File: config.mk
export PLATFORM = ihp-sg13g2
export DESIGN_NAME = sum_pipe_cla_flat
export DESIGN_NICKNAME = d
export VERILOG_FILES = /design/src/rtl/sum_pipe_cla_pkg.sv /design/src/rtl/sum_pipe_cla_if.sv /design/src/rtl/sum_gate_p.sv /design/src/rtl/sum_slice_cla.sv /design/src/rtl/sum_pipe_cla.sv /design/src/flat_wrapper.sv
export SDC_FILE = /design/constraint.sdc
export NUM_CORES = 1
export LEC_CHECK = 0
export BUFFER_PORTS_ARGS = -buffer_cell sg13g2_buf_2
export CAP_MARGIN = 5
export CORE_MARGIN = 24
export CORE_UTILIZATION = 26
export CTS_CLUSTER_DIAMETER = 30
export DETAILED_ROUTE_END_ITERATION = 12
export PLACE_DENSITY_LB_ADDON = 0.2
export SLEW_MARGIN = 40
export SYNTH_ARGS = -nofsm -noshare
export SYNTH_HDL_FRONTEND = slang
export SYNTH_SLANG_ARGS = --single-unit
File: constraint.sdc
create_clock -name clk -period 1.6 [get_ports clk]
set_clock_uncertainty 0.05 [all_clocks]
set_input_delay 0.32 -clock clk [delete_from_list [all_inputs] [get_ports clk]]
set_output_delay 0.32 -clock clk [all_outputs]
set_load 0.01 [all_outputs]
File: src/rtl/sum_pipe_cla_pkg.sv
// Shared definitions for the pipelined carry-lookahead adder/subtractor.
//   SLICE_W      : bits resolved per lookahead slice (one slice per stage)
//   MIN_WIDTH    : smallest supported operand width
//   gate_op_e    : function selector for the sum_gate_p power-counted gate
//   stage_count  : number of pipeline stages for a given operand width
//   width_ok     : operand width legality check (multiple of SLICE_W, >= MIN_WIDTH)
package sum_pipe_cla_pkg;

  localparam int unsigned SLICE_W   = 4;
  localparam int unsigned MIN_WIDTH = 8;

  typedef enum logic [1:0] {
    GATE_AND = 2'd0,
    GATE_OR  = 2'd1,
    GATE_XOR = 2'd2
  } gate_op_e;

  function automatic int unsigned stage_count(input int unsigned width);
    return width / SLICE_W;
  endfunction

  function automatic bit width_ok(input int unsigned width);
    return (width >= MIN_WIDTH) && ((width % SLICE_W) == 0);
  endfunction

endpackage

File: src/rtl/sum_pipe_cla_if.sv
// Operand/result handshake bundle for sum_pipe_cla.
//   in_valid/in_ready   : operand word handshake (a, b, ci, sub)
//   out_valid/out_ready : result handshake (s, co, ovf)
// master = producer of operands / consumer of results; slave = the adder.
interface sum_pipe_cla_if #(
  parameter int unsigned WIDTH = 16
);
  logic             in_valid;
  logic             in_ready;
  logic [WIDTH-1:0] a;
  logic [WIDTH-1:0] b;
  logic             ci;
  logic             sub;
  logic             out_valid;
  logic             out_ready;
  logic [WIDTH-1:0] s;
  logic             co;
  logic             ovf;

  modport master (
    output in_valid, a, b, ci, sub, out_ready,
    input  in_ready, out_valid, s, co, ovf
  );

  modport slave (
    input  in_valid, a, b, ci, sub, out_ready,
    output in_ready, out_valid, s, co, ovf
  );
endinterface

File: src/rtl/sum_gate_p.sv
// Power-counted N-input gate primitive (AND / OR / XOR reduction).
//   OP   : gate function
//   N    : number of inputs
//   PwrC : power-count parameter consumed by power analysis
//   i    : gate inputs
//   y    : gate output
module sum_gate_p
  import sum_pipe_cla_pkg::*;
#(
  parameter gate_op_e    OP   = GATE_AND,
  parameter int unsigned N    = 2,
  parameter int          PwrC = 0
) (
  input  logic [N-1:0] i,
  output logic         y
);

  if (PwrC < 0) begin : g_bad_pwrc
    $error("sum_gate_p: PwrC must be non-negative");
  end

  case (OP)
    GATE_AND: begin : g_and
      assign y = &i;
    end
    GATE_OR: begin : g_or
      assign y = |i;
    end
    default: begin : g_xor
      assign y = ^i;
    end
  endcase

endmodule

File: src/rtl/sum_slice_cla.sv
// Combinational 4-bit carry-lookahead slice built from sum_gate_p gates.
//   a, b : slice operand bits (b already sub-adjusted by the caller)
//   ci   : carry into bit 0 of the slice
//   s    : slice sum bits
//   c4   : carry out of the slice
//   c3   : carry into the slice MSB (used for two's-complement overflow)
module sum_slice_cla
  import sum_pipe_cla_pkg::*;
#(
  parameter int PwrC = 0
) (
  input  logic [SLICE_W-1:0] a,
  input  logic [SLICE_W-1:0] b,
  input  logic               ci,
  output logic [SLICE_W-1:0] s,
  output logic               c4,
  output logic               c3
);

  logic [SLICE_W-1:0] g;
  logic [SLICE_W-1:0] p;
  logic [SLICE_W:0]   c;
  logic               t1;
  logic [1:0]         t2;
  logic [2:0]         t3;
  logic [3:0]         t4;

  assign c[0] = ci;

  for (genvar i = 0; i < SLICE_W; i++) begin : g_bit
    sum_gate_p #(.OP(GATE_AND), .N(2), .PwrC(PwrC)) u_g (.i({a[i], b[i]}), .y(g[i]));
    sum_gate_p #(.OP(GATE_XOR), .N(2), .PwrC(PwrC)) u_p (.i({a[i], b[i]}), .y(p[i]));
    sum_gate_p #(.OP(GATE_XOR), .N(2), .PwrC(PwrC)) u_s (.i({p[i], c[i]}), .y(s[i]));
  end

  // Every carry is a flat sum of products of g/p and ci, so no carry
  // depends on another carry inside the slice.
  sum_gate_p #(.OP(GATE_AND), .N(2), .PwrC(PwrC)) u_t1_0 (.i({p[0], ci}), .y(t1));
  sum_gate_p #(.OP(GATE_OR),  .N(2), .PwrC(PwrC)) u_c1   (.i({g[0], t1}), .y(c[1]));

  sum_gate_p #(.OP(GATE_AND), .N(2), .PwrC(PwrC)) u_t2_0 (.i({p[1], g[0]}), .y(t2[0]));
  sum_gate_p #(.OP(GATE_AND), .N(3), .PwrC(PwrC)) u_t2_1 (.i({p[1], p[0], ci}), .y(t2[1]));
  sum_gate_p #(.OP(GATE_OR),  .N(3), .PwrC(PwrC)) u_c2   (.i({g[1], t2}), .y(c[2]));

  sum_gate_p #(.OP(GATE_AND), .N(2), .PwrC(PwrC)) u_t3_0 (.i({p[2], g[1]}), .y(t3[0]));
  sum_gate_p #(.OP(GATE_AND), .N(3), .PwrC(PwrC)) u_t3_1 (.i({p[2], p[1], g[0]}), .y(t3[1]));
  sum_gate_p #(.OP(GATE_AND), .N(4), .PwrC(PwrC)) u_t3_2 (.i({p[2], p[1], p[0], ci}), .y(t3[2]));
  sum_gate_p #(.OP(GATE_OR),  .N(4), .PwrC(PwrC)) u_c3   (.i({g[2], t3}), .y(c[3]));

  sum_gate_p #(.OP(GATE_AND), .N(2), .PwrC(PwrC)) u_t4_0 (.i({p[3], g[2]}), .y(t4[0]));
  sum_gate_p #(.OP(GATE_AND), .N(3), .PwrC(PwrC)) u_t4_1 (.i({p[3], p[2], g[1]}), .y(t4[1]));
  sum_gate_p #(.OP(GATE_AND), .N(4), .PwrC(PwrC)) u_t4_2 (.i({p[3], p[2], p[1], g[0]}), .y(t4[2]));
  sum_gate_p #(.OP(GATE_AND), .N(5), .PwrC(PwrC)) u_t4_3 (.i({p[3], p[2], p[1], p[0], ci}), .y(t4[3]));
  sum_gate_p #(.OP(GATE_OR),  .N(5), .PwrC(PwrC)) u_c4   (.i({g[3], t4}), .y(c[4]));

  assign c4 = c[4];
  assign c3 = c[3];

endmodule

File: src/rtl/sum_pipe_cla.sv
// Pipelined carry-lookahead adder/subtractor, one 4-bit slice per stage.
//   WIDTH   : operand/result width (multiple of SLICE, >= 8)
//   SLICE   : bits per lookahead slice (must be 4)
//   PwrC    : power-count parameter passed to every gate
//   clk     : clock, rising edge
//   reset_L : synchronous active-low reset
//   bus     : slave side of sum_pipe_cla_if
//             in  : in_valid, a, b, ci, sub, out_ready
//             out : in_ready, out_valid, s, co, ovf
// Latency is WIDTH/SLICE cycles from acceptance to out_valid; one word per
// cycle while out_ready is high; the whole pipe stalls when out_ready is low.
module sum_pipe_cla
  import sum_pipe_cla_pkg::*;
#(
  parameter int unsigned WIDTH = 16,
  parameter int unsigned SLICE = 4,
  parameter int          PwrC  = 0
) (
  input  logic          clk,
  input  logic          reset_L,
  sum_pipe_cla_if.slave bus
);

  localparam int unsigned L = stage_count(WIDTH);

  if (!width_ok(WIDTH) || (SLICE != SLICE_W)) begin : g_bad_cfg
    $error("sum_pipe_cla: WIDTH must be a multiple of 4 and >= 8, SLICE must be 4");
  end

  // Stage k holds the operands still to be summed, the carry into slice k
  // and the sum bits already resolved by slices 0..k-1.
  typedef struct packed {
    logic             v;
    logic             c;
    logic [WIDTH-1:0] s;
    logic [WIDTH-1:0] a;
    logic [WIDTH-1:0] b;
  } stage_t;

  stage_t           st    [L];
  logic [SLICE-1:0] sl_s  [L];
  logic             sl_c4 [L];
  logic             sl_c3 [L];
  logic             en;

  // One global enable: the output slot frees up either because it is empty
  // or because it is being consumed this cycle.
  assign en           = !bus.out_valid || bus.out_ready;
  assign bus.in_ready = en;

  for (genvar k = 0; k < L; k++) begin : g_stage
    sum_slice_cla #(.PwrC(PwrC)) u_slice (
      .a  (st[k].a[SLICE*k +: SLICE]),
      .b  (st[k].b[SLICE*k +: SLICE]),
      .ci (st[k].c),
      .s  (sl_s[k]),
      .c4 (sl_c4[k]),
      .c3 (sl_c3[k])
    );
  end

  always_ff @(posedge clk) begin
    if (!reset_L) begin
      for (int unsigned k = 0; k < L; k++) begin
        st[k] <= '0;
      end
      bus.out_valid <= 1'b0;
      bus.s         <= '0;
      bus.co        <= 1'b0;
      bus.ovf       <= 1'b0;
    end else if (en) begin
      // Subtraction becomes A + ~B + 1 here, so the slices only ever add.
      st[0].v <= bus.in_valid;
      st[0].c <= bus.sub | bus.ci;
      st[0].s <= '0;
      st[0].a <= bus.a;
      st[0].b <= bus.b ^ {WIDTH{bus.sub}};

      for (int unsigned k = 1; k < L; k++) begin
        st[k].v <= st[k-1].v;
        st[k].c <= sl_c4[k-1];
        st[k].a <= st[k-1].a;
        st[k].b <= st[k-1].b;
        st[k].s <= st[k-1].s | (WIDTH'(sl_s[k-1]) << (SLICE * (k - 1)));
      end

      // Bubbles leave s/co/ovf untouched so only complete results show.
      bus.out_valid <= st[L-1].v;
      if (st[L-1].v) begin
        bus.s   <= st[L-1].s | (WIDTH'(sl_s[L-1]) << (SLICE * (L - 1)));
        bus.co  <= sl_c4[L-1];
        bus.ovf <= sl_c3[L-1] ^ sl_c4[L-1];
      end
    end
  end

endmodule

File: src/flat_wrapper.sv
// flat-port wrapper written by rule: the top's interface ports become plain ports
module sum_pipe_cla_flat import sum_pipe_cla_pkg::*;
#(
  parameter int unsigned WIDTH = 16,
  parameter int unsigned SLICE = 4,
  parameter int          PwrC  = 0
)
  (clk, reset_L, bus_in_valid, bus_a, bus_b, bus_ci, bus_sub, bus_out_ready, bus_in_ready, bus_out_valid, bus_s, bus_co, bus_ovf);
  sum_pipe_cla_if #(.WIDTH(WIDTH)) bus_i ();
  input  logic clk;
  input  logic reset_L;
  input wire logic [$bits(bus_i.in_valid)-1:0] bus_in_valid;
  input wire logic [$bits(bus_i.a)-1:0] bus_a;
  input wire logic [$bits(bus_i.b)-1:0] bus_b;
  input wire logic [$bits(bus_i.ci)-1:0] bus_ci;
  input wire logic [$bits(bus_i.sub)-1:0] bus_sub;
  input wire logic [$bits(bus_i.out_ready)-1:0] bus_out_ready;
  output wire logic [$bits(bus_i.in_ready)-1:0] bus_in_ready;
  output wire logic [$bits(bus_i.out_valid)-1:0] bus_out_valid;
  output wire logic [$bits(bus_i.s)-1:0] bus_s;
  output wire logic [$bits(bus_i.co)-1:0] bus_co;
  output wire logic [$bits(bus_i.ovf)-1:0] bus_ovf;
  assign bus_i.in_valid = bus_in_valid;
  assign bus_i.a = bus_a;
  assign bus_i.b = bus_b;
  assign bus_i.ci = bus_ci;
  assign bus_i.sub = bus_sub;
  assign bus_i.out_ready = bus_out_ready;
  assign bus_in_ready = bus_i.in_ready;
  assign bus_out_valid = bus_i.out_valid;
  assign bus_s = bus_i.s;
  assign bus_co = bus_i.co;
  assign bus_ovf = bus_i.ovf;
  sum_pipe_cla #(.WIDTH(WIDTH), .SLICE(SLICE), .PwrC(PwrC)) u_core (.clk(clk), .reset_L(reset_L), .bus(bus_i));
endmodule
### After elaboration in Yosys (flattened, before gate mapping)

Memories as Yosys holds them, arrays and structs flattened.
Index checks and enable logic that the tools add are counted.

| operators by class | value |
|---|---|
| multiplexer cells | 24 |
| bitwise logic cells | 27 |
| reductions and logical operators | 107 |

Operator list:

| operator | number |
|---|---|
| $mux 16 | 12 |
| $reduce_xor 2->1 | 32 |
| $reduce_and 3->1 | 16 |
| $reduce_and 4->1 | 12 |
| $reduce_and 2->1 | 21 |
| $reduce_and 5->1 | 8 |
| $or 1x1->1 | 21 |
| $reduce_or 5->1 | 4 |
| $or 16x12->16 | 1 |
| $or 16x16->16 | 1 |
| $or 16x4->16 | 1 |
| $or 16x8->16 | 1 |
| $reduce_or 4->1 | 4 |
| $xor 16x16->16 | 1 |
| $mux 1 | 12 |
| $reduce_or 3->1 | 4 |
| $reduce_or 2->1 | 4 |
| $logic_not 1->1 | 1 |
| $logic_or 1x1->1 | 1 |
| $xor 1x1->1 | 1 |

| storage, ports and cells | value |
|---|---|
| input port bits | 38 |
| output and inout bits | 20 |
| word-level logic and storage cells | 163 |
| bits in registers | 19 |
| memories kept | 1 |
| memory bits (writable) | 200 |

Memory list:

| name | depth | bits a word | rd ports | clocked after Yosys merged registers in | write ports | line | source |
|---|---|---|---|---|---|---|---|
| u_core.st | 4 | 50 | 4 | 0 | 4 | sum_pipe_cla.sv:40 | `stage_t st [L];` |

### Logic depth before layout (Yosys ltp)

Gate-level depths: netlist of run 1.
An unclocked memory read counts as a cell.

| logic depth | value |
|---|---|
| word-level depth | 7 |
| gate-level depth with buffers | 8 |

### By module

A second synthesis of run 1 with hierarchy kept.

| unflattened totals | value |
|---|---|
| cell total of the unflattened synthesis | 694 |
| area total of the unflattened synthesis | 11,875.2 um2 |

By module, submodules not included:

| module | area each (um2) | cells each | instances | sequential area each (um2) |
|---|---|---|---|---|
| sum_pipe_cla | 10,467.3 | 578 | 1 | 6,417.5 |
| sum_gate_p (u_core.g_stage[0].u_slice.g_bit[0].u_p ...) | 14.5 | 1 | 44 | 0.0 |
| sum_gate_p (u_core.g_stage[0].u_slice.g_bit[0].u_g ...) | 9.1 | 1 | 36 | 0.0 |
| sum_gate_p (u_core.g_stage[0].u_slice.u_c2 ...) | 12.7 | 1 | 16 | 0.0 |
| sum_gate_p (u_core.g_stage[0].u_slice.u_c4 ...) | 36.3 | 2 | 4 | 0.0 |
| sum_gate_p (u_core.g_stage[0].u_slice.u_t4_3 ...) | 23.6 | 3 | 4 | 0.0 |

### Worst setup path before layout of run 1

Ideal clock, no wire load.

| timing | value |
|---|---|
| path type | input-to-output |
| from | input port bus_out_ready |
| to | output port bus_in_ready |
| required time | 1.230 ns |
| data arrival time | 0.664 ns |
| slack | 0.566 ns |
| stages | 5 |
| path through | nor2b_2 -> buf_8 -> inv_8 -> buf_4 -> buf_4 |

| on the way | value |
|---|---|
| cells in the longest elaborated chain, start to end | 1 |

RTL lines:

| element | line | source |
|---|---|---|
| start: declaration | flat_wrapper.sv:17 | `input wire logic [$bits(bus_i.out_ready)-1:0] bus_out_ready;` |
| $logic_or 1x1->1 | sum_pipe_cla.sv:48 | `assign en = !bus.out_valid \|\| bus.out_ready;` |
| end: declaration | flat_wrapper.sv:18 | `output wire logic [$bits(bus_i.in_ready)-1:0] bus_in_ready;` |

No other way between the ends.

### Worst setup path in the final report of run 1

| timing | value |
|---|---|
| from | register u_core.bus.out_valid (netlist name) |
| to | output port bus_in_ready |

| on the way | value |
|---|---|
| cells in the longest elaborated chain, start to end | 2 |

RTL lines:

| element | line |
|---|---|
| $logic_not 1->1 | sum_pipe_cla.sv:48 |
| $logic_or 1x1->1 | sum_pipe_cla.sv:48 |

No other way between the ends.

==> results.toml, run 1 <==
[finish]
final_common_cell = "nand2_1"
area_delta_synth_final_pct = 26.0
layout_common_cells = "205 x nand2_1, 131 x dfrbpq_1, 131 x tiehi"
fillerInstances = 2935
drive_gt1_frac = 0.140
final_core_util = 0.333
multi_input_area_mm2 = 0.00455
seqCellArea_mm2 = 0.00642
antenna_cells = 0
final_nets = 999

[synth]
synth_area_leaders = "dfrbpq_1 55%, nand2_1 13%, a21oi_1 8.8%, nor2_1 3.0%, xor2_1 2.9%"
netlist.area_leader.share = 0.554
synth_seq_area_share = 0.554
syn_inst = 702
yosys_warnings = 1
netlist.top_cell.by_area = "dfrbpq_1"
synth_seq_cells = 131
avgSynthCellArea_um2 = 16.5
synth.distinct_cells = 32
synth.cell_area_mm2 = 0.0116

[timing]
hold_viol_final = 0
slew_violations = 0
hold_ws_ps = 69.5
rsz0062_at_grt = "false"
finalCritPeriodShare = 0.885
maxSlewHeadroom = 0.899
min_period_ps = 1420
max_freq_ghz = 0.706
tns_ps = 0
setup_viol = 0
tightest_slew_ps = 253
drv_fanout = 1

[outcome]
status = "complete, but fails checks"
violations = "fanout limit"

[global_route]
grt_pass1_vias = 5512
groute.usage.overall = 0.0448
grt-ovfl-total = 0
grt_max_degree = 17
antenna_found_initial = 0
grt_pass1_wl_um = 34400

[critical_path]
crit_top_cell = "buf_2"
worst-setup-path-type = "reg2out"
endpoint_kind = "primary output"
crit_chain = "nor2b_2, inv_8, buf_2, buf_2"
slowest_stage = "nor2b_2"
cp_max_fo = 8
worstPathRequired_ps = 1230
slowest_delay_ps = 210
arrival_ps = 1050
start_kind = "flop"

[clock_network]
insertion_delay_ps = 370
cts_max_path_buffers = 3
cts_made_buffers = 49
htreeDepth = 5
cts_hold_buffers = 0
clkSinkCount = 131
root_buffer = "buf_8"
postCtsSetupRepairBufs = 0
cts-resized-gates = 0
path_clk_slew_ps = 30
cts_tree = "built"

[hold_path]
hp-class = "in2reg"

[drt]
wl_per_cell_um = 22.2
final_antenna_net_count = 0
metal3_length_um = 9740
vias_per_cell = 5.12
dr.pass1.iters = 4
wirelength_metal2_um = 11500
wl_um = 21400
drc = 0
via_count = 4930
metal4WireLength_um = 104
drtIter0Drc = 131

[placed_design]
dp_hpwl_um = 16500
routabilityCongestion = 0.468
io_buffer_count = 57

[floorplanning]
core.rowCount = 55
fp.coreArea_mm2 = 0.0438
ios = 58
initial_utilization = 0.264
n_tap_cell = 0
die_x_um = 259
dieArea_mm2 = 0.0671
floorplan.die.height_um = 259

[run]
drv_cap = 0

[power_and_ir_drop]
netSwitchingFraction = 0.159
power_density_mw_per_mm2 = 628
internal-power_mw = 7.71
pwr-share-comb = 0.036
switchingPower_mw = 1.45
power.leakage_nw = 1890
power.share.clock = 0.455
p_seq_frac = 0.510
vdd_drop_max_v = 0.0134
-- critical path, delay by kind of cell, from the launching register on --
family / cells / cell delay [ps]
buf+inv: 3 / 280
flops: 1 / 180
simple gates: 1 / 210
-- layer usage --
layer | GRT usage | part of all wire | vias up
Metal1 | - | - | 2818
Metal2 | 0.108 | 0.54 | 2095
Metal3 | 0.0747 | 0.46 | 17
Metal4 | 0 | 0.0049 | 0
Metal5 | 0 | 0 | -
-- power groups by stage --
stage | Combinational [mW] | Clock [mW] | Sequential, mW
3_5_place_dp | 0.330 | 0 | 4.71
2_1_floorplan | 0.236 | 0 | 4.68
4_1_cts | 0.331 | 4.25 | 4.67
6_report | 0.326 | 4.17 | 4.67
5_1_grt | 0.381 | 4.42 | 4.68
3_3_place_gp | 0.330 | 0 | 4.71
-- layout make-up --
type | instances | area share
flip-flops and latches | 131 | 0.440
multi-input cells | 512 | 0.312
clock buffers | 49 | 0.103
repair buffers | 130 | 0.0755
tie cells | 131 | 0.0652
inverters | 6 | 0.00311
clock inverters | 3 | 0.00112
-- flip-flops by register name, summed over array words and instances (netlist names) --
register / count
u_core.bus.s: 16
u_core.bus.out_valid: 1
u_core.bus.co: 1
u_core.st: 112
u_core.bus.ovf: 1
-- worst paths after layout --
path	cells after the start	end	slack (ps)	startpoint
hold reg to reg	2	u_core.st[3][28]$_SDFFCE_PN0P_	240	u_core.st[2][28]$_SDFFCE_PN0P_
setup / recovery	4	bus_in_ready	180	u_core.bus.out_valid$_SDFFE_PN0P_
hold / removal	3	u_core.st[0][21]$_SDFFCE_PN0P_	70	bus_a[5]
setup reg to reg	6	u_core.st[3][35]$_SDFFCE_PN0P_	320	u_core.bus.out_valid$_SDFFE_PN0P_
-- cells in the mapped netlist --
cell type,instances
xor2_1,23
buf_1,23
nor2_1,48
nand4_1,1
or2_1,7
nor3_1,32
o21ai_1,20
a221oi_1,3
a21o_1,5
nand3_1,7
dfrbpq_1,131
inv_1,5
xnor2_1,17
nor3_2,3
nand3b_1,1
a21oi_2,5
and4_1,2
and3_1,1
tiehi,1
nor2_2,3
a21o_2,5
nand2_1,205
or3_1,1
a21oi_1,112
inv_8,1
nor2b_1,2
and2_1,7
buf_2,17
buf_4,5
buf_8,7
nor4_1,1
nor2b_2,1
-- per-stage QoR --
step                      cells  worst slack [ps]  total power [mW]  area, µm²
after floorplan             832               566              4.91      12500
after global placement      910               179              5.04      13100
after detailed placement    910               156              5.04      13100
after CTS                   962               139              9.25      14600
after global routing        962              94.8              9.48      14600
final                       962               184              9.17      14600
-- cell families after synthesis --
family                    count (synthesis)  share of synthesized area
xor gates and xnor gates                 40                     0.0501
and+or+nand+nor                         322                      0.218
AOI/OAI and AO/OA                       150                      0.125
other                                     1                   0.000627
buffers and inverters                    58                     0.0522
DFF                                     131                      0.554
Note: power is estimated with default switching activity, not from simulation.
==> run 2: changes to the inputs <==
Settings changed: CORE_UTILIZATION 26 to 28.
==> run 2 against run 1 <==
  * The run still ends with fanout limit unresolved
  * Clock-buffer cell count unchanged
  * Critical endpoint unchanged
  * Total power fell by 0.12%
  * Largest power group unchanged
  * Global-route usage is 0.20 points higher
==> results.toml, run 2 (synthesized netlist as in run 1, its figures left out) <==
[finish]
largest_reg_flops = 112
area_delta_synth_final_pct = 26.0
final_common_cell = "nand2_1"
reg_top3 = "u_core.st x112, u_core.bus.s x16"
largest_register = "u_core.st"
layout_common_cells = "205 x nand2_1, 131 x dfrbpq_1, 131 x tiehi"
drive_gt1_frac = 0.143
antenna_cells = 0
final_nets = 1002

[placed_design]
dp_hpwl_um = 16100
routabilityCongestion = 0.476
dp_slack_ps = 231
io_buffer_count = 57

[global_route]
grt-ovfl-total = 0
grt_pass1_vias = 5469
use_metal4 = 0
grt_busiest_layer = "Metal2"
grt_use_metal2 = 0.114
grt_pass1_wl_um = 34100
antenna_found_initial = 0
use_metal3 = 0.0774
grt_max_degree = 17
groute.usage.overall = 0.0468

[clock_network]
cts_tree = "built"
path_clk_slew_ps = 20
root_buffer = "buf_8"
cts_hold_buffers = 0
cts-resized-gates = 0
postCtsSetupRepairBufs = 0
cts_made_buffers = 49
cts_max_path_buffers = 3
insertion_delay_ps = 360
htreeDepth = 5
clkSinkCount = 131

[run]
drv_cap = 0

[drt]
wl_um = 20900
drc = 0
via_count = 4936
dr.pass1.iters = 4
drtIter0Drc = 165
final_antenna_net_count = 0
wl_per_cell_um = 21.7
vias_per_cell = 5.12

[floorplanning]
ios = 58
initial_utilization = 0.285
core.rowCount = 53
floorplan.die.height_um = 251
fp.coreArea_mm2 = 0.0407
dieArea_mm2 = 0.0632
n_tap_cell = 0
die_x_um = 251

[outcome]
violations = "fanout limit"
status = "complete, but fails checks"

[timing]
slew_violations = 0
max_freq_ghz = 0.749
setup_viol = 0
tightest_slew_ps = 273
hold_viol_final = 0
maxSlewHeadroom = 0.891
min_period_ps = 1330
hold_ws_ps = 81.8
finalCritPeriodShare = 0.834
tns_ps = 0
rsz0062_at_grt = "false"
fin_ws_ps = 265
drv_fanout = 1

[critical_path]
crit_chain = "nor2b_2, inv_8, buf_4, buf_2"
start_kind = "flop"
cp_max_fo = 8
slowest_delay_ps = 190
worst-setup-path-type = "reg2out"
worstPathRequired_ps = 1230
slowest_stage = "dfrbpq_1"
endpoint_kind = "primary output"
arrival_ps = 960

[power_and_ir_drop]
vdd_drop_max_v = 0.00623
power.leakage_nw = 1690
power_density_mw_per_mm2 = 627

[hold_path]
hp-class = "in2reg"
## run 2: per-stage QoR
step,instance area [µm²],cells,power (mW),utilization
after floorplan,12500,832,4.91,-
after global placement,13100,913,5.03,0.321
after detailed placement,13100,913,5.04,0.321
after CTS,14600,965,9.24,0.359
after global routing,14600,965,9.47,0.359
final,14600,965,9.15,0.359
## run 2: layer usage
metal,vias up,part of all wire,wire length (µm)
Metal1,2808,-,-
Metal2,2111,0.54,11400
Metal3,17,0.45,9430
Metal4,0,0.0056,118
Metal5,-,0,0
## run 2: worst max-delay path: cells and delay by family, from the launching register on
| kind | cells | cell delay, ps |
|---|---|---|
| buf+inv | 3 | 240 |
| simple gates | 1 | 170 |
| flops | 1 | 190 |
## run 2: path summary, 6_finish.rpt
check                           depth (start not counted)                              to                               from  slack, ps
worst min register to register                          2  u_core.st[1][12]$_SDFFCE_PN0P_     u_core.st[1][12]$_SDFFCE_PN0P_        240
worst max register to register                          7  u_core.st[2][37]$_SDFFCE_PN0P_  u_core.bus.out_valid$_SDFFE_PN0P_        390
worst max-delay path                                    4                    bus_in_ready  u_core.bus.out_valid$_SDFFE_PN0P_        270
worst min-delay path                                    3  u_core.st[0][21]$_SDFFCE_PN0P_                           bus_a[5]         80
## run 2: cell type report
cell class / count / area [µm²]
Tie cell: 131 / 951
Sequential cell: 131 / 6420
Fill cell: 2694 / 26100
Multi-Input combinational cell: 512 / 4550
Inverter: 6 / 45.4
Clock buffer: 49 / 1500
Timing Repair Buffer: 133 / 1110
Clock inverter: 3 / 16.3
## run 2: power by group
part	switching (mW)	total, mW	internal [mW]
Combinational	0.192	0.329	0.137
Clock	1.19	4.16	2.96
Sequential	0.0635	4.67	4.61
Total	1.45	9.15	7.71
==> run 3: changes to the inputs <==
Clock period 1.6 ns to 1.1 ns, I/O delays scaled along.
==> run 3 against run 2 <==
  * The run ends with fanout limit, setup timing unresolved
  * Die area unchanged
  * Combinational power increased by 67%
  * Clock-buffer cell count unchanged
  * Non-clock buffer count grew 31
  * Final area increased by 5.7%
  * First-iteration DRC count is 10% higher
  * Worst setup slack worse by 340 ps
  * Global-route usage is 0.15 points higher
  * Sequential power up 45%
  * Critical path depth stayed put
  * Critical path type unchanged
==> results.toml, run 3 (synthesized netlist as in run 1, its figures left out) <==
[drt]
drtIter0Drc = 182
dr.pass1.iters = 4
via_count = 5045
drc = 0
vias_per_cell = 5.07
wl_per_cell_um = 22.0
wl_um = 21900
final_antenna_net_count = 0

[critical_path]
crit_family = "buffers and inverters"
worstPathRequired_ps = 830
worst-setup-path-type = "reg2out"
slowest_delay_ps = 180
slowest_stage = "dfrbpq_1"
endpoint_kind = "primary output"
crit_chain = "nor2b_2, inv_8, buf_16, buf_8"
crit_buf_inv = 3
arrival_ps = 900
start_kind = "flop"
cp_max_fo = 2

[finish]
layout_common_cells = "203 x nand2_1, 131 x tiehi, 129 x dfrbpq_1"
area_delta_synth_final_pct = 33.2
fillerInstances = 2622
seqCellArea_mm2 = 0.00642
final_core_util = 0.379
largest_reg_flops = 112
reg_top3 = "u_core.st x112, u_core.bus.s x16"
final_common_cell = "nand2_1"
largest_register = "u_core.st"
antenna_cells = 0
final_nets = 1033
drive_gt1_frac = 0.185
multi_input_area_mm2 = 0.00457
final-instance-count-excl-fill = 996

[clock_network]
root_buffer = "buf_8"
path_clk_slew_ps = 20
cts_made_buffers = 49
clkSinkCount = 131
insertion_delay_ps = 370
cts_tree = "built"
cts_max_path_buffers = 3
htreeDepth = 5

[placed_design]
dp_hpwl_um = 16600
io_buffer_count = 57
routabilityCongestion = 0.476
place_inst = 920

[timing]
tightest_slew_ps = 186
drv_fanout = 1
slew_violations = 0
min_period_ps = 1170
finalCritPeriodShare = 1.06
max_freq_ghz = 0.855
hold_viol_final = 0
maxSlewHeadroom = 0.926
rsz0062_at_grt = "true"
hold_ws_ps = 32.0
setup_viol = 8
fin_ws_ps = -70.3

[floorplanning]
fp.coreArea_mm2 = 0.0407
n_tap_cell = 0
core.rowCount = 53
die_x_um = 251
floorplan.die.height_um = 251
ios = 58
initial_utilization = 0.285
dieArea_mm2 = 0.0632

[global_route]
grt_pass1_wl_um = 34800
groute.usage.overall = 0.0483
grt_pass1_vias = 5508
grt-ovfl-total = 0
antenna_found_initial = 0
grt_max_degree = 17

[power_and_ir_drop]
vdd_drop_max_v = 0.0187
internal-power_mw = 11.3
power.leakage_nw = 1660
switchingPower_mw = 2.14
p_seq_frac = 0.507
power_density_mw_per_mm2 = 870
pwr-share-comb = 0.041
power.share.clock = 0.452
netSwitchingFraction = 0.159

[run]
drv_cap = 0

[hold_path]
hp-class = "in2reg"

[outcome]
status = "complete, but fails checks"
violations = "fanout limit, setup timing"
==> run 3: cell count changes in the layout (fill, tap and decap cells not counted), sizes merged <==
cell         previous run  this run
dlygate4sd3             0        18
buf                   182       195
==> run 3: layer usage <==
metal | global-route usage | share of wire | vias to the layer above | wire length (µm)
Metal5 | 0 | 0 | - | 0
Metal2 | 0.118 | 0.55 | 2154 | 12100
Metal1 | - | - | 2870 | -
Metal4 | 0 | 0.0027 | 0 | 59
Metal3 | 0.0796 | 0.45 | 21 | 9790
==> run 3: repair_timing <==
| item | 4_1_cts | 5_1_grt |
|---|---|---|
| resized for setup | 12 | 15 |
| endpoints found under the hold margin | 17 | 1 |
| pin swaps | 0 | 3 |
| setup buffers | 3 | 3 |
| setup endpoints to repair | 2 | 122 |
| hold buffers | 17 | 1 |
==> run 3: cell type report <==
cell class              instances  share of cell area
clock buffers                  49              0.0975
clock inverters                 3             0.00106
inverters                       6             0.00294
multi-input cells             512               0.296
flip-flops and latches        131               0.416
tie cells                     131              0.0617
repair buffers                164               0.124
==> run 3: through the flow <==
| stage | TNS (ps) | cell area, µm² | setup slack, ps | total power [mW] |
|---|---|---|---|---|
| floorplan | 0 | 12500 | 141 | 7.15 |
| global placement | 0 | 13400 | 2.65 | 7.34 |
| detailed placement | -25.5 | 13400 | -9.42 | 7.35 |
| CTS | -657 | 15300 | -113 | 13.5 |
| global route | -5430 | 15400 | -154 | 13.9 |
| finish | -252 | 15400 | -70.3 | 13.4 |
==> run 3: power groups by stage <==
stage	Combinational [mW]	Clock, mW	Sequential, mW
2_1_floorplan	0.343	0	6.81
3_5_place_dp	0.505	0	6.84
6_report	0.551	6.07	6.79
5_1_grt	0.631	6.42	6.81
3_3_place_gp	0.503	0	6.84
4_1_cts	0.547	6.17	6.79
==> run 3: worst reg2reg max path: stages, from the launching register on <==
cell      delay [ps]
dfrbpq_1         170
nor2b_2          110
inv_8             30
buf_2            130
buf_4            140
buf_4            120
buf_4            110
nand2_1           50
a21oi_1          100
==> run 3: path summary, 6_finish.rpt <==
path / startpoint / to / slack [ps] / depth (start not counted)
hold reg to reg: u_core.st[0][26]$_SDFFCE_PN0P_ / u_core.st[0][26]$_SDFFCE_PN0P_ / 240 / 2
setup / recovery: u_core.bus.out_valid$_SDFFE_PN0P_ / bus_in_ready / -70 / 4
setup reg to reg: u_core.bus.out_valid$_SDFFE_PN0P_ / u_core.st[3][37]$_SDFFCE_PN0P_ / -50 / 8
hold / removal: bus_b[7] / u_core.st[0][7]$_SDFFCE_PN0P_ / 30 / 4
